## src/rtl/logic_axi4_stream_upsizer_if.sv

```systemverilog
// Narrow rx / wide tx AXI4-Stream signal bundle for logic_axi4_stream_upsizer.
// slave is the upsizer's view; master is the view of whatever drives it.
interface logic_axi4_stream_upsizer_if #(
    parameter int WIDTH = 8,
    parameter int RATIO = 4
);
    logic                   rx_tvalid;
    logic [WIDTH-1:0]       rx_tdata;
    logic                   rx_tlast;
    logic                   rx_tready;
    logic                   tx_tvalid;
    logic [WIDTH*RATIO-1:0] tx_tdata;
    logic [RATIO-1:0]       tx_tkeep;
    logic                   tx_tlast;
    logic                   tx_tready;

    modport slave (
        input  rx_tvalid, rx_tdata, rx_tlast, tx_tready,
        output rx_tready, tx_tvalid, tx_tdata, tx_tkeep, tx_tlast
    );

    modport master (
        output rx_tvalid, rx_tdata, rx_tlast, tx_tready,
        input  rx_tready, tx_tvalid, tx_tdata, tx_tkeep, tx_tlast
    );
endinterface

```

## src/rtl/logic_axi4_stream_upsizer.sv

```systemverilog
// Packs RATIO narrow AXI4-Stream beats into one wide beat, lane 0 first; partial words flush on rx_tlast.
// Optional idle-timeout flush of partial words: define LOGIC_AXI4_STREAM_UPSIZER_TIMEOUT_EN.
module logic_axi4_stream_upsizer #(
    parameter int WIDTH   = 8,
    parameter int RATIO   = 4,
    parameter int TIMEOUT = 16
) (
    input  logic aclk,
    input  logic reset,
    logic_axi4_stream_upsizer_if.slave bus
);
    localparam int CW = (RATIO > 1) ? $clog2(RATIO) : 1;
    localparam int DW = WIDTH * RATIO;

    logic [CW-1:0]    cnt_q, cnt_d;
    logic [DW-1:0]    acc_q, acc_d, accWith;
    logic [RATIO-1:0] keep_q, keep_d, keepWith;
    logic             txValid_q, txValid_d;
    logic [DW-1:0]    txData_q, txData_d;
    logic [RATIO-1:0] txKeep_q, txKeep_d;
    logic             txLast_q, txLast_d;

    logic rxReady, accept, complete, txFree, flush;

    assign txFree   = !txValid_q || bus.tx_tready;
    assign rxReady  = !reset && txFree;
    assign accept   = bus.rx_tvalid && rxReady;
    assign complete = accept && ((cnt_q == CW'(RATIO - 1)) || bus.rx_tlast);

    assign bus.rx_tready = rxReady;
    assign bus.tx_tvalid = txValid_q;
    assign bus.tx_tdata  = txData_q;
    assign bus.tx_tkeep  = txKeep_q;
    assign bus.tx_tlast  = txLast_q;

`ifdef LOGIC_AXI4_STREAM_UPSIZER_TIMEOUT_EN
    localparam int IW = $clog2(TIMEOUT + 1);
    logic [IW-1:0] idle_q, idle_d;

    // Idle counter saturates at TIMEOUT so a flush blocked by a busy tx register fires once it drains.
    always_comb begin
        idle_d = idle_q;
        flush  = (cnt_q != '0) && !accept && (idle_q == IW'(TIMEOUT)) && txFree;
        if (accept || (cnt_q == '0) || flush) begin
            idle_d = '0;
        end else if (idle_q != IW'(TIMEOUT)) begin
            idle_d = idle_q + IW'(1);
        end
    end

    always_ff @(posedge aclk) begin
        if (reset) begin
            idle_q <= '0;
        end else begin
            idle_q <= idle_d;
        end
    end
`else
    assign flush = 1'b0;
`endif

    always_comb begin
        accWith                     = acc_q;
        accWith[cnt_q*WIDTH +: WIDTH] = bus.rx_tdata;
        keepWith                    = keep_q;
        keepWith[cnt_q]             = 1'b1;

        cnt_d     = cnt_q;
        acc_d     = acc_q;
        keep_d    = keep_q;
        txValid_d = txValid_q;
        txData_d  = txData_q;
        txKeep_d  = txKeep_q;
        txLast_d  = txLast_q;

        if (txValid_q && bus.tx_tready) begin
            txValid_d = 1'b0;
        end

        // The accumulator is cleared on every hand-off, so unkept lanes reach tx as zero.
        if (complete) begin
            txValid_d = 1'b1;
            txData_d  = accWith;
            txKeep_d  = keepWith;
            txLast_d  = bus.rx_tlast;
            acc_d     = '0;
            keep_d    = '0;
            cnt_d     = '0;
        end else if (accept) begin
            acc_d  = accWith;
            keep_d = keepWith;
            cnt_d  = cnt_q + CW'(1);
        end else if (flush) begin
            txValid_d = 1'b1;
            txData_d  = acc_q;
            txKeep_d  = keep_q;
            txLast_d  = 1'b0;
            acc_d     = '0;
            keep_d    = '0;
            cnt_d     = '0;
        end
    end

    always_ff @(posedge aclk) begin
        if (reset) begin
            cnt_q     <= '0;
            acc_q     <= '0;
            keep_q    <= '0;
            txValid_q <= 1'b0;
            txData_q  <= '0;
            txKeep_q  <= '0;
            txLast_q  <= 1'b0;
        end else begin
            cnt_q     <= cnt_d;
            acc_q     <= acc_d;
            keep_q    <= keep_d;
            txValid_q <= txValid_d;
            txData_q  <= txData_d;
            txKeep_q  <= txKeep_d;
            txLast_q  <= txLast_d;
        end
    end
endmodule

```

## src/flat_wrapper.sv

```systemverilog
// flat-port wrapper written by rule: the top's interface ports become plain ports
module logic_axi4_stream_upsizer_flat 
#(
    parameter int WIDTH   = 8,
    parameter int RATIO   = 4,
    parameter int TIMEOUT = 16
)
  (aclk, reset, bus_rx_tvalid, bus_rx_tdata, bus_rx_tlast, bus_tx_tready, bus_rx_tready, bus_tx_tvalid, bus_tx_tdata, bus_tx_tkeep, bus_tx_tlast);
  logic_axi4_stream_upsizer_if #(.WIDTH(WIDTH), .RATIO(RATIO)) bus_i ();
  input  logic aclk;
  input  logic reset;
  input wire logic [$bits(bus_i.rx_tvalid)-1:0] bus_rx_tvalid;
  input wire logic [$bits(bus_i.rx_tdata)-1:0] bus_rx_tdata;
  input wire logic [$bits(bus_i.rx_tlast)-1:0] bus_rx_tlast;
  input wire logic [$bits(bus_i.tx_tready)-1:0] bus_tx_tready;
  output wire logic [$bits(bus_i.rx_tready)-1:0] bus_rx_tready;
  output wire logic [$bits(bus_i.tx_tvalid)-1:0] bus_tx_tvalid;
  output wire logic [$bits(bus_i.tx_tdata)-1:0] bus_tx_tdata;
  output wire logic [$bits(bus_i.tx_tkeep)-1:0] bus_tx_tkeep;
  output wire logic [$bits(bus_i.tx_tlast)-1:0] bus_tx_tlast;
  assign bus_i.rx_tvalid = bus_rx_tvalid;
  assign bus_i.rx_tdata = bus_rx_tdata;
  assign bus_i.rx_tlast = bus_rx_tlast;
  assign bus_i.tx_tready = bus_tx_tready;
  assign bus_rx_tready = bus_i.rx_tready;
  assign bus_tx_tvalid = bus_i.tx_tvalid;
  assign bus_tx_tdata = bus_i.tx_tdata;
  assign bus_tx_tkeep = bus_i.tx_tkeep;
  assign bus_tx_tlast = bus_i.tx_tlast;
  logic_axi4_stream_upsizer #(.WIDTH(WIDTH), .RATIO(RATIO), .TIMEOUT(TIMEOUT)) u_core (.aclk(aclk), .reset(reset), .bus(bus_i));
endmodule
```

## config.mk

```make
export PLATFORM = ihp-sg13g2
export DESIGN_NAME = logic_axi4_stream_upsizer_flat
export DESIGN_NICKNAME = d
export VERILOG_FILES = /design/src/rtl/logic_axi4_stream_upsizer_if.sv /design/src/rtl/logic_axi4_stream_upsizer.sv /design/src/flat_wrapper.sv
export SDC_FILE = /design/constraint.sdc
export NUM_CORES = 1
export LEC_CHECK = 0
export ABC_CLOCK_PERIOD_IN_PS = 2600
export BUFFER_PORTS_ARGS = -buffer_cell sg13g2_buf_2
export CORE_UTILIZATION = 35
export CTS_CLUSTER_SIZE = 4
export DETAILED_ROUTE_END_ITERATION = 10
export PLACE_DENSITY = 0.61
export SETUP_SLACK_MARGIN = 0.02
export SYNTH_ARGS = -nofsm -noshare
export SYNTH_HDL_FRONTEND = slang
export SYNTH_SLANG_ARGS = --single-unit
```

## constraint.sdc

```tcl
create_clock -name aclk -period 2.6 [get_ports aclk]
set_input_delay 0.13 -clock aclk [delete_from_list [all_inputs] [get_ports aclk]]
set_output_delay 0.13 -clock aclk [all_outputs]
set_load 0.1 [all_outputs]
```

==> results of run 1 <==
-- sequential cells by signal, summed over array words and instances (netlist names) --
signal	flops
u_core.acc_q	32
u_core.bus.tx_tdata	32
u_core.bus.tx_tkeep	4
u_core.keep_q	4
u_core.cnt_q	2
u_core.bus.tx_tlast	1
u_core.bus.tx_tvalid	1
-- metal layers --
layer	global-route usage	up-vias	wire, µm
Metal1	-	1420	-
Metal2	0.1398	1185	6186
Metal3	0.09552	17	5341
Metal4	0	0	77
Metal5	0	-	0
-- layout make-up --
type                    instances  area [µm²]
fillers                      1095       10040
flip-flops and latches         76        3723
multi-input cells             230        2272
repair buffers                 84       711.2
tie cells                      76       551.6
clock buffers                  17       391.9
clock inverters                 4       21.77
inverters                       1       5.443
-- power by group --
| group | switching (mW) | internal (mW) |
|---|---|---|
| logic | 0.178 | 0.0574 |
| clock network | 0.308 | 0.468 |
| registers | 0.0109 | 1.62 |
| total | 0.497 | 2.15 |
-- synthesized netlist by cell type (all sizes together) --
cell type  count  share of area
a21oi          7          0.010
o21ai          2         0.0029
tiehi          1         0.0011
nor3          41          0.060
a21o           1         0.0020
mux2          32          0.092
buf           25          0.049
nor2          97           0.11
a22oi         24          0.041
nand2b         2         0.0037
dfrbpq        76           0.59
inv            1        0.00086
and2           8          0.011
nand3b         1         0.0020
nand2          5         0.0063
and4           1         0.0023
nor2b          7          0.011
and3           1         0.0020
nand3          1         0.0014
-- worst max-delay path: stages (launching register included) --
cell and delay (ns):
dfrbpq_1 0.23, a21o_1 0.17, and3_1 0.19, buf_1 0.15
buf_1 0.18, buf_1 0.19, nor2_1 0.07, nor3_1 0.10
-- kinds of logic (layout without fill, tap and decap cells) --
kind of cell           count (synthesis)  in the layout
AO/OA/AOI/OAI                         34             34
buffers and inverters                 26            106
flip-flops                            76             76
multiplexers                          32             32
other                                  1             76
AND/OR/NAND/NOR                      164            164
-- worst paths after layout --
| kind | from | to | slack, ns | depth (start not counted) |
|---|---|---|---|---|
| setup / recovery | u_core.cnt_q[0] | u_core.bus.tx_tdata[31] | 1.19 | 7 |
| hold / removal | reset | u_core.keep_q[1] | 0.06 | 3 |
| setup reg to reg | u_core.cnt_q[0] | u_core.bus.tx_tdata[31] | 1.19 | 7 |
| hold reg to reg | u_core.acc_q[25] | u_core.acc_q[25] | 0.27 | 1 |
-- repair_timing --
action                                  CTS  global route
hold buffers                              1             0
endpoints found under the setup margin    0             0
endpoints found under the hold margin     1             0
-- through the flow --
step	utilization	hold WS, ns	area (µm²)
6_report	0.4333	0.05737	7677
5_1_grt	0.4333	0.04170	7677
4_1_cts	0.4333	0.04503	7677
3_5_place_dp	0.4090	0.2662	7247
3_3_place_gp	0.4090	0.2635	7247
2_1_floorplan	-	0.2358	6860
==> results.json, run 1 <==
{
  "coreArea_mm2": 0.01772,
  "synth_cell_type_count": 25,
  "synthCells": 333,
  "final_nets": 499,
  "drive_gt1_frac": 0.1475,
  "synth_comb_area_leader": "simple AND/OR/NAND/NOR gates",
  "grt.overflow.total": 0,
  "status": "finished, violations left",
  "synthMuxAreaShare": 0.09194,
  "first_global_vias": 2846,
  "ys_ff_latch": 76,
  "finalSetupViolCount": 0,
  "synth-simple-area-share": 0.2115,
  "grt_max_degree": 17,
  "std_cell_rows": 35,
  "cts_buffers": 17,
  "io_buffers": 51,
  "fin_ws_ns": 1.186,
  "dpl.cell_count": 466,
  "antenna-diode-count": 0,
  "maxSlewViolCount": 0,
  "die-area_mm2": 0.02867,
  "cp_max_fo": 8,
  "root_buffer": "buf_4",
  "power_density_mw_per_mm2": 344.7,
  "synthXorXnorAreaFrac": 0,
  "ys_warn_count": 1,
  "fmax_ghz": 0.7071,
  "gp_routability_congestion": 0.4993,
  "hold_viol_final": 0,
  "crit_path_start_kind": "flop",
  "syn_to_final_growth_pct": 21.55,
  "drc": 0,
  "endpoint_kind": "flop",
  "clk_pin_slew_ns": 0.03,
  "max_cap_viol_count": 0,
  "power_leakage_nw": 657.3,
  "arrival_ns": 1.62,
  "netlist_area_mm2": 0.006316,
  "cts.sinks": 76,
  "postCtsSetupRepairBufs": 0,
  "period_share": 0.5439,
  "rsz0062_at_grt": "false",
  "track_usage": 0.05769,
  "power_mw": 2.646,
  "drt-total-wl_um": 11600,
  "start_util": 0.3565,
  "slew_headroom": 0.8854,
  "clock_latency_ns": 0.34,
  "via_count": 2622,
  "htree_levels": 4,
  "hpwl_um": 9005,
  "yosysSeqAreaShare": 0.5896,
  "tightest_slew_ns": 0.2873,
  "synth_area_per_cell_um2": 18.97,
  "die_y_um": 169.3,
  "fanout_violations": 1,
  "first_pass_iters": 4,
  "wl_per_cell_um": 23.78,
  "cts_tree": "done",
  "cts.path.max_buffers": 2,
  "violations": "max-fanout violations",
  "grt_pass1_wl_um": 18340,
  "viasPerCell": 5.373,
  "final_cell_mix": "nor2_1 (97), dfrbpq_1 (76), tiehi (76)",
  "period_needed_ns": 1.414,
  "place_worst_setup_slack_ns": 1.175,
  "setup_tns_ns": 0,
  "final_cell_count_no_fill": 488,
  "ir_drop_uv": 6199,
  "ctsResizeCount": 0,
  "finClkSkew_ns": 0.005329,
  "path_class": "reg -> reg",
  "cp_data_required_time_ns": 2.80,
  "nWellTaps": 0,
  "hold_class": "in -> reg",
  "die-width_um": 169.3,
  "drt-initial-drc-count": 91,
  "synth_compound_area_frac": 0.05617,
  "drt.antenna.violating_nets": 0,
  "final_common_cell": "nor2_1",
  "antenna_found_initial": 0,
  "io-pin-count": 52
}
Power figures use the tool's default switching activity.
==> run 2, diff against run 1 <==
--- a/config.mk
+++ b/config.mk
@@ -5,12 +5,12 @@
 export SDC_FILE = /design/constraint.sdc
 export NUM_CORES = 1
 export LEC_CHECK = 0
-export ABC_CLOCK_PERIOD_IN_PS = 2600
+export ABC_CLOCK_PERIOD_IN_PS = 1300
 export BUFFER_PORTS_ARGS = -buffer_cell sg13g2_buf_2
 export CORE_UTILIZATION = 35
 export CTS_CLUSTER_SIZE = 4
 export DETAILED_ROUTE_END_ITERATION = 10
-export PLACE_DENSITY = 0.61
+export PLACE_DENSITY = 0.63
 export SETUP_SLACK_MARGIN = 0.02
 export SYNTH_ARGS = -nofsm -noshare
 export SYNTH_HDL_FRONTEND = slang
==> constraint.sdc (replaced) <==
create_clock -name aclk -period 1.3 [get_ports aclk]
set_input_delay 0.065 -clock aclk [delete_from_list [all_inputs] [get_ports aclk]]
set_output_delay 0.065 -clock aclk [all_outputs]
set_load 0.1 [all_outputs]
==> results.json, run 2 (synthesis gave the netlist of run 1 again) <==
{
  "status": "finished, violations left",
  "violations": "max-fanout violations",
  "first_pass_iters": 4,
  "htree_levels": 4,
  "rsz0062_at_grt": "false",
  "crit_path_start_kind": "flop",
  "grt.overflow.total": 0,
  "root_buffer": "buf_4",
  "clk_pin_slew_ns": 0.03,
  "path_class": "reg -> reg",
  "cp_data_required_time_ns": 1.50,
  "maxSlewViolCount": 0,
  "slew_headroom": 0.8873,
  "finClkSkew_ns": 0.002045,
  "place_area_mm2": 0.007386,
  "max_cap_viol_count": 0,
  "finalSetupViolCount": 0,
  "viasPerCell": 5.334,
  "drt-initial-drc-count": 104,
  "endpoint_kind": "flop",
  "tightest_slew_ns": 0.2826,
  "hold_class": "in -> reg",
  "cts_buffers": 17,
  "antenna_found_initial": 0,
  "hpwl_um": 8871,
  "period_needed_ns": 1.172,
  "final_nets": 508,
  "cts.path.max_buffers": 2,
  "clock_latency_ns": 0.33,
  "stdcell_area_mm2": 0.007853,
  "period_share": 0.9019,
  "drive_gt1_frac": 0.1710,
  "gp_routability_congestion": 0.4859,
  "track_usage": 0.05741,
  "fillers": 1110,
  "power_leakage_nw": 646.2,
  "drt.antenna.violating_nets": 0,
  "startpoint": "u_core.cnt_q[0]",
  "start_util": 0.3565,
  "setup_tns_ns": 0,
  "io_buffers": 51,
  "first_global_vias": 2893,
  "grt_max_degree": 17,
  "power_density_mw_per_mm2": 674.7,
  "die_y_um": 169.3,
  "nWellTaps": 0,
  "coreArea_mm2": 0.01772,
  "die-width_um": 169.3,
  "fmax_ghz": 0.8529,
  "drc": 0,
  "die-area_mm2": 0.02867,
  "ir_drop_uv": 5130,
  "cp_max_fo": 8,
  "hp-start": "bus_tx_tready",
  "cts_tree": "done",
  "arrival_ns": 1.37,
  "wl_per_cell_um": 23.15,
  "fanout_violations": 1,
  "syn_to_final_growth_pct": 24.33,
  "std_cell_rows": 35,
  "cts.sinks": 76,
  "drt-total-wl_um": 11510,
  "final_cell_mix": "nor2_1 (96), dfrbpq_1 (76), tiehi (76)",
  "postCtsSetupRepairBufs": 0,
  "antenna-diode-count": 0,
  "r2r_start": "u_core.cnt_q[0]",
  "via_count": 2651,
  "io-pin-count": 52,
  "grt_pass1_wl_um": 18450,
  "final_common_cell": "nor2_1",
  "hold_viol_final": 0
}
run 2: cell count changes in the layout (fill, tap and decap cells not counted):
cell | before | now
buf_2 | 51 | 56
and3_2 | 0 | 1
dlygate4sd3_1 | 1 | 3
nor2_1 | 97 | 96
buf_4 | 1 | 3
nor2_2 | 0 | 1
buf_1 | 32 | 28
and3_1 | 1 | 0
buf_8 | 16 | 20
run 2: power breakdown:
part	internal (mW)	total, mW	switching (mW)
clock network	0.935	1.54	0.602
logic	0.132	0.492	0.359
registers	3.25	3.27	0.0225
total	4.31	5.30	0.984
run 2: final cells by class:
| class | instances | area, µm² | area share |
|---|---|---|---|
| Clock buffer | 17 | 391.9 | 0.04991 |
| Timing Repair Buffer | 93 | 883.6 | 0.1125 |
| Tie cell | 76 | 551.6 | 0.07024 |
| Inverter | 1 | 5.443 | 0.0006932 |
| Clock inverter | 4 | 21.77 | 0.002773 |
| Multi-Input combinational cell | 230 | 2275 | 0.2897 |
| Sequential cell | 76 | 3723 | 0.4741 |
run 2: worst max-delay path, cell delays in order, from the launching register on:
cell and delay (ns):
dfrbpq_1 0.24, a21o_1 0.17, and3_2 0.22, buf_2 0.14
buf_2 0.13, nor2_1 0.04, nor3_1 0.09
run 2: worst paths after layout:
kind                                                to  slack [ns]  cells after the start
worst max-delay path            u_core.bus.tx_tdata[8]        0.13                      6
worst min-delay path              u_core.bus.tx_tvalid        0.02                      3
worst max register to register  u_core.bus.tx_tdata[8]        0.13                      6
worst min register to register        u_core.acc_q[28]        0.27                      1
run 2: per-stage QoR:
stage | hold slack (ns) | power (mW) | worst slack (ns) | cells | utilization
floorplan | 0.1708 | 3.668 | 0.05907 | 408 | -
global placement | 0.2376 | 3.786 | 0.1588 | 473 | 0.4169
detailed placement | 0.2311 | 3.789 | 0.09664 | 473 | 0.4169
CTS | 0.01457 | 5.337 | 0.06939 | 497 | 0.4430
global route | 0.02286 | 5.468 | 0.02022 | 497 | 0.4432
finish | 0.02049 | 5.299 | 0.1275 | 497 | 0.4432
run 2: routing by layer:
| metal | wire, µm | share of wire | vias to the layer above | global-route usage |
|---|---|---|---|---|
| Metal4 | 76 | 0.0066 | 0 | 0 |
| Metal5 | 0 | 0 | - | 0 |
| Metal1 | - | - | 1440 | - |
| Metal2 | 6111 | 0.53 | 1194 | 0.1404 |
| Metal3 | 5320 | 0.46 | 17 | 0.09405 |
run 2: repair_timing:
action,in CTS,in global routing
endpoints found under the hold margin,4,0
resized for setup,0,2
setup endpoints to repair,0,12
hold buffers,3,0
